$ cat src/rtl/hazard_controller_pkg.sv
// Shared types and helpers for the pipeline hazard controller.
package hazard_controller_pkg;

  localparam int unsigned REG_W = 5;

  typedef enum logic [0:0] {
    HC_RUN      = 1'b0,
    HC_MEM_WAIT = 1'b1
  } hcState_t;

  // Load in EX whose non-x0 destination feeds either source of the instruction in ID.
  function automatic logic isLoadUse(input logic memRead, input logic [REG_W-1:0] rd,
                                     input logic [REG_W-1:0] rs1, input logic [REG_W-1:0] rs2);
    return memRead && (rd != '0) && ((rd == rs1) || (rd == rs2));
  endfunction

endpackage

$ cat src/rtl/hazard_controller_sat_counter.sv
// Up-counter that sticks at its all-ones value; asynchronous active-high clear.
module sat_counter #(
  parameter int unsigned CNT_W = 16
) (
  input  logic             clk,
  input  logic             rst,
  input  logic             en,
  output logic [CNT_W-1:0] count
);

  always_ff @(posedge clk or posedge rst) begin
    if (rst) begin
      count <= '0;
    end else if (en && (count != '1)) begin
      count <= count + CNT_W'(1);
    end
  end

endmodule

$ cat src/rtl/hazard_controller.sv
// Freezes, bubbles and flushes the 5-stage pipeline for load-use, taken
// branches in MEM and multi-cycle data-memory accesses with a timeout.
module hazard_controller
  import hazard_controller_pkg::*;
#(
  parameter int unsigned TIMEOUT = 16,
  parameter int unsigned CNT_W   = 16
) (
  input  logic             clk,
  input  logic             rst,
  input  logic [4:0]       IF_ID_RegisterRs1,
  input  logic [4:0]       IF_ID_RegisterRs2,
  input  logic [4:0]       ID_EX_RegisterRd,
  input  logic             ID_EX_MemRead,
  input  logic             EX_MEM_MemAccess,
  input  logic             EX_MEM_BranchTaken,
  input  logic             dmem_ack,
  output logic             pc_write,
  output logic             if_id_write,
  output logic             id_ex_write,
  output logic             ex_mem_write,
  output logic             mem_wb_write,
  output logic             if_id_flush,
  output logic             id_ex_flush,
  output logic             ex_mem_flush,
  output logic             dmem_req,
  output logic             mem_error,
  output logic [CNT_W-1:0] stall_cycles
);

  localparam int unsigned WCNT_W = $clog2(TIMEOUT + 1);

  hcState_t          state, nextState;
  logic [WCNT_W-1:0] wcnt, nextWcnt;
  logic              advance;
  logic              allWrite;

  // State and wait-counter register.
  always_ff @(posedge clk or posedge rst) begin
    if (rst) begin
      state <= HC_RUN;
      wcnt  <= '0;
    end else begin
      state <= nextState;
      wcnt  <= nextWcnt;
    end
  end

  // Mealy next-state and sequencing outputs; reset forces the idle defaults.
  always_comb begin
    nextState    = state;
    nextWcnt     = wcnt;
    advance      = 1'b1;
    allWrite     = 1'b1;
    pc_write     = 1'b1;
    if_id_write  = 1'b1;
    if_id_flush  = 1'b0;
    id_ex_flush  = 1'b0;
    ex_mem_flush = 1'b0;
    dmem_req     = 1'b0;
    mem_error    = 1'b0;

    if (rst) begin
      advance = 1'b0;
    end else begin
      unique case (state)
        HC_RUN: begin
          if (EX_MEM_MemAccess) begin
            dmem_req = 1'b1;
            if (!dmem_ack) begin
              advance   = 1'b0;
              allWrite  = 1'b0;
              nextState = HC_MEM_WAIT;
              nextWcnt  = WCNT_W'(1);
            end
          end
        end
        HC_MEM_WAIT: begin
          dmem_req = 1'b1;
          // wcnt holds the number of request cycles already spent waiting.
          if (dmem_ack) begin
            nextState = HC_RUN;
            nextWcnt  = '0;
          end else if (wcnt == WCNT_W'(TIMEOUT - 1)) begin
            mem_error = 1'b1;
            nextState = HC_RUN;
            nextWcnt  = '0;
          end else begin
            advance  = 1'b0;
            allWrite = 1'b0;
            nextWcnt = wcnt + WCNT_W'(1);
          end
        end
        default: begin
          nextState = HC_RUN;
          nextWcnt  = '0;
        end
      endcase
    end

    pc_write    = allWrite;
    if_id_write = allWrite;

    if (advance) begin
      if (EX_MEM_BranchTaken) begin
        if_id_flush  = 1'b1;
        id_ex_flush  = 1'b1;
        ex_mem_flush = 1'b1;
      end else if (isLoadUse(ID_EX_MemRead, ID_EX_RegisterRd,
                             IF_ID_RegisterRs1, IF_ID_RegisterRs2)) begin
        pc_write    = 1'b0;
        if_id_write = 1'b0;
        id_ex_flush = 1'b1;
      end
    end
  end

  assign id_ex_write  = allWrite;
  assign ex_mem_write = allWrite;
  assign mem_wb_write = allWrite;

  sat_counter #(.CNT_W(CNT_W)) uStallCnt (
    .clk   (clk),
    .rst   (rst),
    .en    (!pc_write),
    .count (stall_cycles)
  );

endmodule

$ cat config.mk
export PLATFORM = asap7
export DESIGN_NAME = hazard_controller
export DESIGN_NICKNAME = d
export VERILOG_FILES = /design/src/rtl/hazard_controller_pkg.sv /design/src/rtl/hazard_controller_sat_counter.sv /design/src/rtl/hazard_controller.sv
export SDC_FILE = /design/constraint.sdc
export NUM_CORES = 1
export LEC_CHECK = 0
export ABC_CLOCK_PERIOD_IN_PS = 490
export BUFFER_PORTS_ARGS = -buffer_cell BUFx3_ASAP7_75t_R
export CAP_MARGIN = 30
export CELL_PAD_IN_SITES_DETAIL_PLACEMENT = 1
export CELL_PAD_IN_SITES_GLOBAL_PLACEMENT = 2
export CORE_AREA = 1 1 8.7 8.9
export CORNER = BC
export CTS_CLUSTER_SIZE = 10
export DETAILED_ROUTE_END_ITERATION = 8
export DIE_AREA = 0 0 9.7 9.9
export GPL_ROUTABILITY_DRIVEN = 0
export PLACE_DENSITY = 0.85
export SYNTH_ARGS = -nofsm -noshare
export SYNTH_HDL_FRONTEND = slang
export SYNTH_SLANG_ARGS = --single-unit
$ cat constraint.sdc
# times in ps, capacitances in fF
create_clock -name clk -period 490 [get_ports clk]
set_input_delay 49 -clock clk [delete_from_list [all_inputs] [get_ports clk]]
set_output_delay 49 -clock clk [all_outputs]
set_load 2 [all_outputs]
Word level (Yosys, flattened, before mapping) --
Index checks and enable logic that the tools add are counted. W data, S select, Z words.
Word-level totals: register bits after elaboration 22, input bits 21, output and inout port bits 26
Cells by class: add/sub/neg operators 2, equality and inequality tests 6, muxes and demuxes 31, bitwise gates (word level) 2, reduce and logical (&&, ||, !) cells 7
Operator list (number):
- $mux W1 | 23
- $mux W5 | 4
- $add A16 B1 Y16 const B | 1
- $ne A16 B16 Y1 const B | 1
- $eq A5 B5 Y1 | 2
- $pmux W5 S2 | 1
- $pmux W1 S2 | 3
- $add A5 B1 Y5 const B | 1
- $eq A5 B4 Y1 const B | 1
- $reduce_bool A5 Y1 | 1
- $ne A2 B2 Y1 const B | 2
- $logic_and A1 B1 Y1 | 3
- $reduce_and A3 Y1 | 1
- $not A1 Y1 | 2
- $logic_not A1 Y1 | 1
- $logic_or A1 B1 Y1 | 1

Depth between registers and ports, before layout --
Gate-level depths: netlist of the first run.
word-level depth 10, mapped depth 8, mapped depth without buffers 6

Hierarchy --
Synthesis of the first run repeated with hierarchy kept, for this count alone.
Second synthesis, totals: cells, all modules 161, area total of the unflattened synthesis 22.570 µm²
By module, submodules not included:
- sat_counter | instances 1, cells an instance 91, area each 13.297 µm², seq. area each 6.065 µm²
- hazard_controller | instances 1, cells an instance 70, area each 9.273 µm², seq. area each 2.274 µm²

Least setup slack after synthesis of the first run --
OpenSTA, ideal clock, no wires.
kind reg-to-output, start point reg wcnt[0], end point out pc_write, data arrival time 192.4 ps, setup slack 248.6 ps, stages on the path, launching flop included 8, path through DFFASRHQNx1 BUFx6f OR3x2 OR4x1 AND3x2 AOI21x1 BUFx6f BUFx2
Between the ends: longest elaborated chain between the ends 8, elaborated cells between the ends (all ways) 9, classes of those cells 1 x eq/ne; 8 x mux
RTL lines:
- start: declaration | line hazard_controller.sv:34 | logic [WCNT_W-1:0] wcnt, nextWcnt;
- start signal: assignment | line hazard_controller.sv:45 | wcnt <= nextWcnt;
- $eq A5 B4 Y1 * | line hazard_controller.sv:84 | end else if (wcnt == WCNT_W'(TIMEOUT - 1)) begin
- $mux W1 * | line hazard_controller.sv:84
- $mux W1 * | line hazard_controller.sv:81 | if (dmem_ack) begin
- $pmux W1 S2 * | line hazard_controller.sv:66 | unique case (state)
- $mux W1 | line hazard_controller.sv:63 | if (rst) begin
- $mux W1 (2 in series)
- $mux W1 *
- end: declaration | line hazard_controller.sv:18 | output logic pc_write,
Mark *: on every way between the ends. The rest lies on a longest branch, timed or not.

Worst setup path in the final report of the first run --
start point reg wcnt[0], end point out pc_write
Between the ends: longest elaborated chain between the ends 8, elaborated cells between the ends (all ways) 9, classes of those cells 1 x eq/ne; 8 x mux
RTL lines:
- $eq A5 B4 Y1 * | line hazard_controller.sv:84
- $mux W1 * | line hazard_controller.sv:84
- $mux W1 * | line hazard_controller.sv:81
- $pmux W1 S2 * | line hazard_controller.sv:66
- $mux W1 | line hazard_controller.sv:63
- $mux W1 | line hazard_controller.sv:109 | end else if (isLoadUse(ID_EX_MemRead, ID_EX_RegisterRd,
- $mux W1 | line hazard_controller.sv:105 | if (EX_MEM_BranchTaken) begin
- $mux W1 * | line hazard_controller.sv:104 | if (advance) begin
Marks and branches as above.

==> impl_metrics.json, run 1 <==
{
  "cp.required_ps": 441,
  "avgSynthCellArea_um2": 0.1436,
  "slew_headroom_pct": 70.15,
  "worst-r2r-setup-slack_ps": 224,
  "area_delta_synth_final_pct": 29.34,
  "ir_drop_mv": 1.337,
  "cts_tree": "done",
  "cts_hold_buffers": 0,
  "grt_pass1_vias": 1526,
  "grt_pass1_wl_um": 709,
  "clock_latency_ps": 37,
  "p_leak_nw": 14.42,
  "die_w_um": 9.700,
  "syn_area_um2": 20.67,
  "netlist_instances": 144,
  "ant_nets": 0,
  "ys_seq_area_share_pct": 40.34,
  "drc": 0,
  "ios": 47,
  "ys_types": 27,
  "cp.buffers_inverters": 1,
  "hold_ws_ps": 29.27,
  "crit_path_end_kind": "output port",
  "core_area_um2": 57.97,
  "htreeDepth": 1,
  "slew_violations": 0,
  "criticalPathCategory": "reg -> out",
  "crit_fanout": 18,
  "critPathMaxStageDelay_ps": 66,
  "startpoint_type": "flop",
  "wl_um": 431,
  "clockBufferDepth": 2,
  "diodes": 0,
  "setup_viol": 0,
  "power_density_nw_per_um2": 6769,
  "wire_per_inst_um": 1.639,
  "grt_max_degree": 28,
  "cp.arrival_ps": 264,
  "path_delay_family": "simple AND/OR/NAND/NOR gates",
  "critical-path-slowest-cell": "DFFASRHQNx1",
  "ff2ff_path_depth": 6,
  "hold_viol_final": 0,
  "die_y_um": 9.900,
  "min_path_type": "in -> async",
  "start_util_pct": 35.66,
  "grt_usage_pct": 5.573,
  "drv_cap": 0,
  "clock.fmax_mhz": 3195,
  "cellInternalPower_mw": 0.1131,
  "seqPwrFrac_pct": 42.8,
  "root_buffer": "BUFx2",
  "power.share.clock_pct": 17.7,
  "final_common_cell": "BUFx3",
  "dp_hpwl_um": 354.6,
  "num_rows": 28,
  "worstMarginPinSlew_ps": 95.52,
  "cts_made_buffers": 3,
  "clock-sinks": 22,
  "sw_frac_of_total_pct": 37.48,
  "grt_setup_unrepaired": "false",
  "drive_gt1_share_pct": 38.16,
  "status": "complete, no violations",
  "finalSetupTns_ps": 0,
  "port_buffers": 46,
  "drt_iter0_drc": 29,
  "finalCritPeriodShare_pct": 63.88,
  "fin_crit_ps": 313.0,
  "crit_chain": "OR3x2, OR4x1, AND3x2, AOI21x1, BUFx3",
  "gr-total-overflow": 0,
  "combPwrFrac_pct": 39.5,
  "final_cell_mix": "BUFx3 (46), INVx1 (24), DFFASRHQNx1 (22), TIEHIx1 (22), OR4x1 (13)",
  "num-nets-final": 229,
  "dieArea_um2": 96.03,
  "yosys_warnings": 1,
  "synth_seq_cells": 22,
  "path_clk_slew_ps": 29,
  "first_pass_iters": 2,
  "cts_resized": 0,
  "p_sw_mw": 0.06784,
  "cts_setup_buffers": 0,
  "vias": 1481,
  "timing.rr.start": "wcnt[0]",
  "vias_per_cell": 5.631,
  "fin_skew_ps": 4.602,
  "rr_endpoint": "uStallCnt.count[8]"
}
sequential cells by signal, summed over array words and instances (netlist names):
signal	cells
uStallCnt.count	16
state	1
wcnt	5
stage by stage:
| stage | cells | utilization [%] | cell area [µm²] | power, mW | setup slack [ps] |
|---|---|---|---|---|---|
| 2_1_floorplan | 165 | - | 21.59 | 0.1282 | 248.6 |
| 3_3_place_gp | 259 | 45.62 | 26.45 | 0.1493 | 224.5 |
| 3_5_place_dp | 259 | 45.62 | 26.45 | 0.1509 | 220.5 |
| 4_1_cts | 263 | 46.13 | 26.74 | 0.1823 | 176.2 |
| 5_1_grt | 263 | 46.13 | 26.74 | 0.1871 | 167.8 |
| 6_report | 263 | 46.13 | 26.74 | 0.1810 | 177.0 |
final cells by class:
cell class	count	area [µm²]
fill	400	31.23
multi-input combinational	88	10.38
tie	22	0.9623
inverter	25	1.108
timing repair buffer	46	4.024
clock inverter	1	0.07290
tap	56	1.633
sequential	22	8.340
clock buffer	3	0.2187
cell usage after synthesis, drive strengths merged:
cell type | instances | share of area [%]
OAI21 | 6 | 3.4
DFFASRHQN | 22 | 40
AO32 | 1 | 0.56
TIEHI | 1 | 0.21
AND2 | 5 | 2.1
AO21 | 4 | 1.7
OA21 | 3 | 1.5
AND4 | 1 | 0.49
OR4 | 13 | 6.4
AND3 | 2 | 0.92
XNOR2 | 13 | 11
OR5 | 6 | 3.4
XOR2 | 10 | 7.8
AO22 | 1 | 0.63
BUF | 8 | 3.9
AOI21 | 4 | 2.3
NAND2 | 3 | 1.3
NOR2 | 4 | 1.7
NOR3 | 1 | 0.78
INV | 25 | 5.4
OR2 | 1 | 0.42
OR3 | 10 | 4.4
logic make-up after synthesis:
kind of cell,share of synthesized area (%)
AND/OR/NAND/NOR,21.86
buffers and inverters,9.238
XOR/XNOR,18.34
flip-flops,40.34
AO/OA/AOI/OAI,10.01
other,0.2116
how the worst max path moves through the flow:
| stage | start | end | cells past startpoint |
|---|---|---|---|
| final | wcnt[0] | pc_write | 5 |
| after global routing | wcnt[0] | pc_write | 5 |
| after CTS | wcnt[0] | pc_write | 5 |
| after detailed placement | wcnt[0] | pc_write | 5 |
| after global placement | wcnt[0] | if_id_write | 5 |
| after floorplan | wcnt[0] | pc_write | 7 |
power groups by stage:
stage | logic, mW | registers, mW | clock network [mW]
detailed placement | 0.0719 | 0.0790 | 0
CTS | 0.0721 | 0.0774 | 0.0328
global route | 0.0749 | 0.0782 | 0.0340
finish | 0.0715 | 0.0774 | 0.0321
floorplan | 0.0537 | 0.0744 | 0
global placement | 0.0709 | 0.0785 | 0
worst register-to-register path: stages, from the launching register on:
cell and delay, ps:
DFFASRHQNx1 66, OR3x2 40, OR4x1 33, AND3x2 18, AOI21x1 42, OR5x1 35, XNOR2x2 21
layer usage:
metal	wire length [µm]	track usage (%)	share of wire, %
M2	155	11.00	36
M3	214	11.61	50
M4	42	2.563	9.7
M5	19	1.979	4.4
M6	0	0	0
M7	0	0	0
(Power assumes the default switching activity.)
==> run 2, diff against run 1 <==
--- a/config.mk
+++ b/config.mk
@@ -5,18 +5,18 @@
 export SDC_FILE = /design/constraint.sdc
 export NUM_CORES = 1
 export LEC_CHECK = 0
-export ABC_CLOCK_PERIOD_IN_PS = 490
+export ABC_CLOCK_PERIOD_IN_PS = 252
 export BUFFER_PORTS_ARGS = -buffer_cell BUFx3_ASAP7_75t_R
 export CAP_MARGIN = 30
 export CELL_PAD_IN_SITES_DETAIL_PLACEMENT = 1
 export CELL_PAD_IN_SITES_GLOBAL_PLACEMENT = 2
-export CORE_AREA = 1 1 8.7 8.9
+export CORE_AREA = 1 1 9.5 9.7
 export CORNER = BC
 export CTS_CLUSTER_SIZE = 10
 export DETAILED_ROUTE_END_ITERATION = 8
-export DIE_AREA = 0 0 9.7 9.9
+export DIE_AREA = 0 0 10.5 10.7
 export GPL_ROUTABILITY_DRIVEN = 0
-export PLACE_DENSITY = 0.85
+export PLACE_DENSITY = 0.75
 export SYNTH_ARGS = -nofsm -noshare
 export SYNTH_HDL_FRONTEND = slang
 export SYNTH_SLANG_ARGS = --single-unit
==> constraint.sdc (replaced) <==
# times in ps, capacitances in fF
create_clock -name clk -period 252 [get_ports clk]
set_input_delay 25.2 -clock clk [delete_from_list [all_inputs] [get_ports clk]]
set_output_delay 25.2 -clock clk [all_outputs]
set_load 2 [all_outputs]
==> run 2 against run 1 <==
Net effect: register-to-register slack got worse by 220 ps; wire length shrank 10%; flip-flop and latch count unchanged; global-route usage is 1.1 points lower; combinational power up 120%; final cell count is 4.6% higher; sequential share of layout area fell by 0.92 points; via count is 0.34% lower; die area increased by 17%; clock power grew 130%; clock skew down 1.3 ps; critical path type unchanged.
==> impl_metrics.json, run 2 (same netlist as run 1, synthesis figures left out) <==
{
  "status": "complete, no violations",
  "slew_violations": 0,
  "setup_viol": 0,
  "power_density_nw_per_um2": 13460,
  "fin_cells": 275,
  "start_util_pct": 29.32,
  "path_clk_slew_ps": 27,
  "grt_pass1_wl_um": 664,
  "grt_max_degree": 22,
  "clock-sinks": 22,
  "fin_crit_ps": 245.3,
  "core_area_um2": 70.51,
  "root_buffer": "BUFx2",
  "timing.rr.start": "uStallCnt.count[1]",
  "crit_fanout": 18,
  "vias": 1476,
  "ant_nets": 0,
  "drt_iter0_drc": 27,
  "worstMarginPinSlew_ps": 64.03,
  "vias_per_cell": 5.367,
  "dieArea_um2": 112.4,
  "crit_path_end_kind": "output port",
  "largest_register": "uStallCnt.count",
  "power_mw": 0.3709,
  "grt_pass1_vias": 1532,
  "finalSetupTns_ps": 0,
  "wire_per_inst_um": 1.404,
  "clock_latency_ps": 35,
  "finalCritPeriodShare_pct": 97.33,
  "fillCellCount": 457,
  "fin_skew_ps": 3.344,
  "drc": 0,
  "num_rows": 31,
  "drv_cap": 0,
  "wl_m2_um": 147,
  "slew_headroom_pct": 79.99,
  "grt_usage_pct": 4.474,
  "worst-r2r-setup-slack_ps": 7,
  "ios": 47,
  "largestRegisters": "uStallCnt.count (16), wcnt (5), state (1)",
  "cts_made_buffers": 3,
  "dp_hpwl_um": 322.9,
  "clockBufferDepth": 2,
  "cp.required_ps": 227,
  "num-nets-final": 235,
  "min_path_type": "in -> async",
  "ir_drop_mv": 2.355,
  "crit_path_start": "wcnt[2]",
  "cp.arrival_ps": 220,
  "startpoint_type": "flop",
  "diodes": 0,
  "criticalPathCategory": "reg -> out",
  "cts_tree": "done",
  "critical-path-slowest-cell": "DFFASRHQNx1",
  "die_y_um": 10.70,
  "wl_m3_um": 181,
  "gr-total-overflow": 0,
  "die_w_um": 10.50,
  "port_buffers": 46,
  "first_pass_iters": 2,
  "htreeDepth": 1,
  "final_common_cell": "BUFx3",
  "drive_gt1_share_pct": 39.91,
  "p_leak_nw": 15.02,
  "area_delta_synth_final_pct": 33.29,
  "grt_setup_unrepaired": "false",
  "wl_um": 386,
  "dp_cells": 269,
  "final_cell_mix": "BUFx3 (50), INVx1 (24), DFFASRHQNx1 (22), TIEHIx1 (22), OR4x1 (13)",
  "critPathMaxStageDelay_ps": 48,
  "crit_chain": "OR3x2, OR4x1, AND3x2, AOI21x1, BUFx4f, BUFx3",
  "dr_wl_m4_um": 32,
  "largest_reg_flops": 16,
  "clock.fmax_mhz": 4077,
  "hold_viol_final": 0
}
==> run 2: cell types whose count changed in the layout (fill, tap and decap cells not counted), sizes merged <==
cell,before,now
BUF,49,56
INV,26,25
==> run 2: area by class of cell <==
type                    count  area [µm²]  share of cell area [%]
tie cells                  22      0.9623                   3.492
well taps                  62       1.808                   6.561
inverters                  25       1.108                   4.021
multi-input cells          88       10.38                   37.67
clock buffers               4      0.3937                   1.429
repair buffers             52       4.564                   16.56
flip-flops and latches     22       8.340                   30.26
==> run 2: report_power, final <==
part           switching [mW]  leakage [nW]  internal [mW]
combinational          0.0709          12.4         0.0837
sequential             0.0168          2.38          0.125
clock                  0.0405         0.283         0.0341
total                   0.128          15.0          0.243
==> run 2: repair_timing <==
item / 4_1_cts / 5_1_grt
resized for setup: 0 / 1
setup endpoints to repair: 2 / 2
pin swaps: 0 / 0
hold buffers: 1 / 0
setup buffers: 1 / 0
endpoints found under the hold margin: 2 / 0
==> run 2: per-stage QoR <==
step                hold WS, ps  instance area (µm²)  setup WS, ps  util [%]
floorplan                 27.39                21.59         18.17         -
global placement          37.36                26.97         12.60     38.25
detailed placement        37.08                26.97         10.06     38.25
CTS                      0.4134                27.53         3.887     39.04
global route            0.08805                27.56        0.1819     39.08
finish                    1.293                27.56         6.721     39.08
==> run 2: metal layers <==
metal / vias up / global-route usage (%) / part of all wire (%)
M1: 584 / - / -
M2: 808 / 9.186 / 38
M3: 59 / 8.507 / 47
M4: 25 / 2.019 / 8.3
M5: 0 / 2.294 / 6.2
M6: 0 / 0 / 0
M7: - / 0 / 0
==> run 2: final timing paths <==
path / to / cells after the start
max in group asynchronous: uStallCnt.count[12] / 4
min: wcnt[4] / 3
min reg2reg: uStallCnt.count[15] / 1
max: pc_write / 6
min in group clk: wcnt[0] / 3
max reg2reg: uStallCnt.count[3] / 6
==> run 2: worst max-delay path: cells and delay by family (launching register included) <==
family	cells	cell delay [ps]
and+or+nand+nor	3	84
DFF	1	48
buffers and inverters	2	39
AOI/OAI and AO/OA	1	10
==> run 3, diff against run 2 <==
--- a/config.mk
+++ b/config.mk
@@ -10,13 +10,14 @@
 export CAP_MARGIN = 30
 export CELL_PAD_IN_SITES_DETAIL_PLACEMENT = 1
 export CELL_PAD_IN_SITES_GLOBAL_PLACEMENT = 2
-export CORE_AREA = 1 1 9.5 9.7
+export CORE_AREA = 1 1 9.3 9.5
 export CORNER = BC
+export CTS_BUF_LIST = BUFx8_ASAP7_75t_R
 export CTS_CLUSTER_SIZE = 10
 export DETAILED_ROUTE_END_ITERATION = 8
-export DIE_AREA = 0 0 10.5 10.7
+export DIE_AREA = 0 0 10.3 10.5
 export GPL_ROUTABILITY_DRIVEN = 0
-export PLACE_DENSITY = 0.75
+export PLACE_DENSITY = 0.78
 export SYNTH_ARGS = -nofsm -noshare
 export SYNTH_HDL_FRONTEND = slang
 export SYNTH_SLANG_ARGS = --single-unit
==> run 3 against run 2 <==
Net effect: sequential share of layout area decreased by 0.44 points; via count is 0.41% lower; clock power rose by 53%; critical endpoint unchanged; clock skew shrank 1.8 ps; die area shrank 3.7%.
==> impl_metrics.json, run 3 (same netlist as run 1, synthesis figures left out) <==
{
  "path_clk_slew_ps": 12,
  "startpoint_type": "flop",
  "sw_frac_of_total_pct": 31.55,
  "p_leak_nw": 15.33,
  "ios": 47,
  "worstMarginPinSlew_ps": 52.03,
  "worst-r2r-setup-slack_ps": 16,
  "start_util_pct": 29.90,
  "crit_fanout": 18,
  "power_density_nw_per_um2": 14690,
  "num-nets-final": 235,
  "wire_per_inst_um": 1.429,
  "largest_register": "uStallCnt.count",
  "gr-total-overflow": 0,
  "grt_usage_pct": 4.743,
  "wl_um": 393,
  "vias_per_cell": 5.345,
  "hold_viol_final": 0,
  "largest_reg_flops": 16,
  "finalSetupTns_ps": 0,
  "clock-sinks": 22,
  "finalCritPeriodShare_pct": 96.66,
  "ff2ff_path_depth": 6,
  "clockBufferDepth": 2,
  "grt_pass1_wl_um": 683,
  "slew_headroom_pct": 83.74,
  "drt_iter0_drc": 17,
  "drc": 0,
  "core_area_um2": 69.15,
  "rr_endpoint": "uStallCnt.count[3]",
  "grt_setup_unrepaired": "false",
  "power_mw": 0.4109,
  "ir_drop_mv": 3.311,
  "dp_hpwl_um": 325.9,
  "cellInternalPower_mw": 0.2813,
  "diodes": 0,
  "hold_ws_ps": 7.023,
  "cp.arrival_ps": 218,
  "port_buffers": 46,
  "fin_skew_ps": 1.513,
  "p_sw_mw": 0.1297,
  "endpoint": "pc_write",
  "vias": 1470,
  "final_cell_mix": "BUFx3 (51), INVx1 (24), DFFASRHQNx1 (22), TIEHIx1 (22), OR4x1 (13)",
  "placed_cell_area_um2": 26.97,
  "grt_max_degree": 21,
  "setup_viol": 0,
  "min_path_type": "in -> async",
  "clock_latency_ps": 34,
  "power.share.clock_pct": 27.7,
  "timing.rr.start": "uStallCnt.count[1]",
  "dieArea_um2": 108.2,
  "crit_path_start": "wcnt[2]",
  "status": "complete, no violations",
  "root_buffer": "BUFx8",
  "cts_made_buffers": 3,
  "fin_util_pct": 40.44,
  "grt_pass1_vias": 1580,
  "largestRegisters": "uStallCnt.count (16), wcnt (5), state (1)",
  "first_pass_iters": 2,
  "combPwrFrac_pct": 37.4,
  "final_common_cell": "BUFx3",
  "criticalPathCategory": "reg -> out",
  "area_delta_synth_final_pct": 35.26,
  "slew_violations": 0,
  "num_rows": 31,
  "ant_nets": 0,
  "drv_cap": 0,
  "stdcell_area_um2": 27.96,
  "htreeDepth": 1,
  "cp.required_ps": 227,
  "fin_crit_ps": 243.6,
  "cts_tree": "done",
  "clock.fmax_mhz": 4106,
  "die_y_um": 10.50,
  "seqPwrFrac_pct": 34.8,
  "drive_gt1_share_pct": 40.38,
  "die_w_um": 10.30,
  "crit_path_end_kind": "output port"
}
run 3: cell types whose count changed in the layout (fill, tap and decap cells not counted):
cell / change
BUFx8: +3
NOR3x2: +1
BUFx4f: -1
BUFx2: -3
NOR3x1: -1
BUFx3: +1
run 3: critical path, stage by stage, from the launching register on:
cell and delay (ps):
DFFASRHQNx1 44, OR3x2 33, OR4x1 33, AND3x2 18, AOI21x1 9, BUFx3 25, BUFx3 20
run 3: worst min path at each step:
| stage | from | to | cells past startpoint |
|---|---|---|---|
| detailed placement | rst | state | 2 |
| finish | rst | wcnt[3] | 3 |
| floorplan | rst | state | 1 |
| CTS | rst | state | 3 |
| global route | rst | state | 3 |
| global placement | rst | state | 2 |
run 3: power by group through the flow:
| stage | combinational (mW) | sequential, mW | clock [mW] |
|---|---|---|---|
| 2_1_floorplan | 0.104 | 0.145 | 0 |
| 3_3_place_gp | 0.152 | 0.146 | 0 |
| 3_5_place_dp | 0.152 | 0.146 | 0 |
| 4_1_cts | 0.156 | 0.143 | 0.116 |
| 5_1_grt | 0.162 | 0.145 | 0.119 |
| 6_report | 0.154 | 0.143 | 0.114 |
run 3: per-stage QoR:
step / cells / worst slack (ps)
floorplan: 165 / 18.17
detailed placement: 269 / 8.761
CTS: 275 / 7.563
finish: 275 / 8.428
global placement: 269 / 12.30
global route: 275 / 0.5321
run 3: repair_timing:
action                                 in CTS  in global routing
endpoints found under the hold margin       3                  0
setup buffers                               1                  0
resized for setup                           0                  1
hold buffers                                1                  0
setup endpoints to repair                   2                  2
run 3: layout make-up:
cell class | count | area (µm²)
tie | 22 | 0.9623
multi-input combinational | 88 | 10.51
tap | 62 | 1.808
sequential | 22 | 8.340
clock buffer | 4 | 0.6998
inverter | 25 | 1.108
fill | 452 | 41.19
timing repair buffer | 52 | 4.534
run 3: layer usage:
layer | GRT usage, % | up-vias | routed length, µm
M6 | 0 | 0 | 0
M3 | 9.380 | 75 | 185
M7 | 0 | - | 0
M2 | 9.896 | 786 | 160
M1 | - | 585 | -
M4 | 1.727 | 24 | 28
M5 | 2.223 | 0 | 19
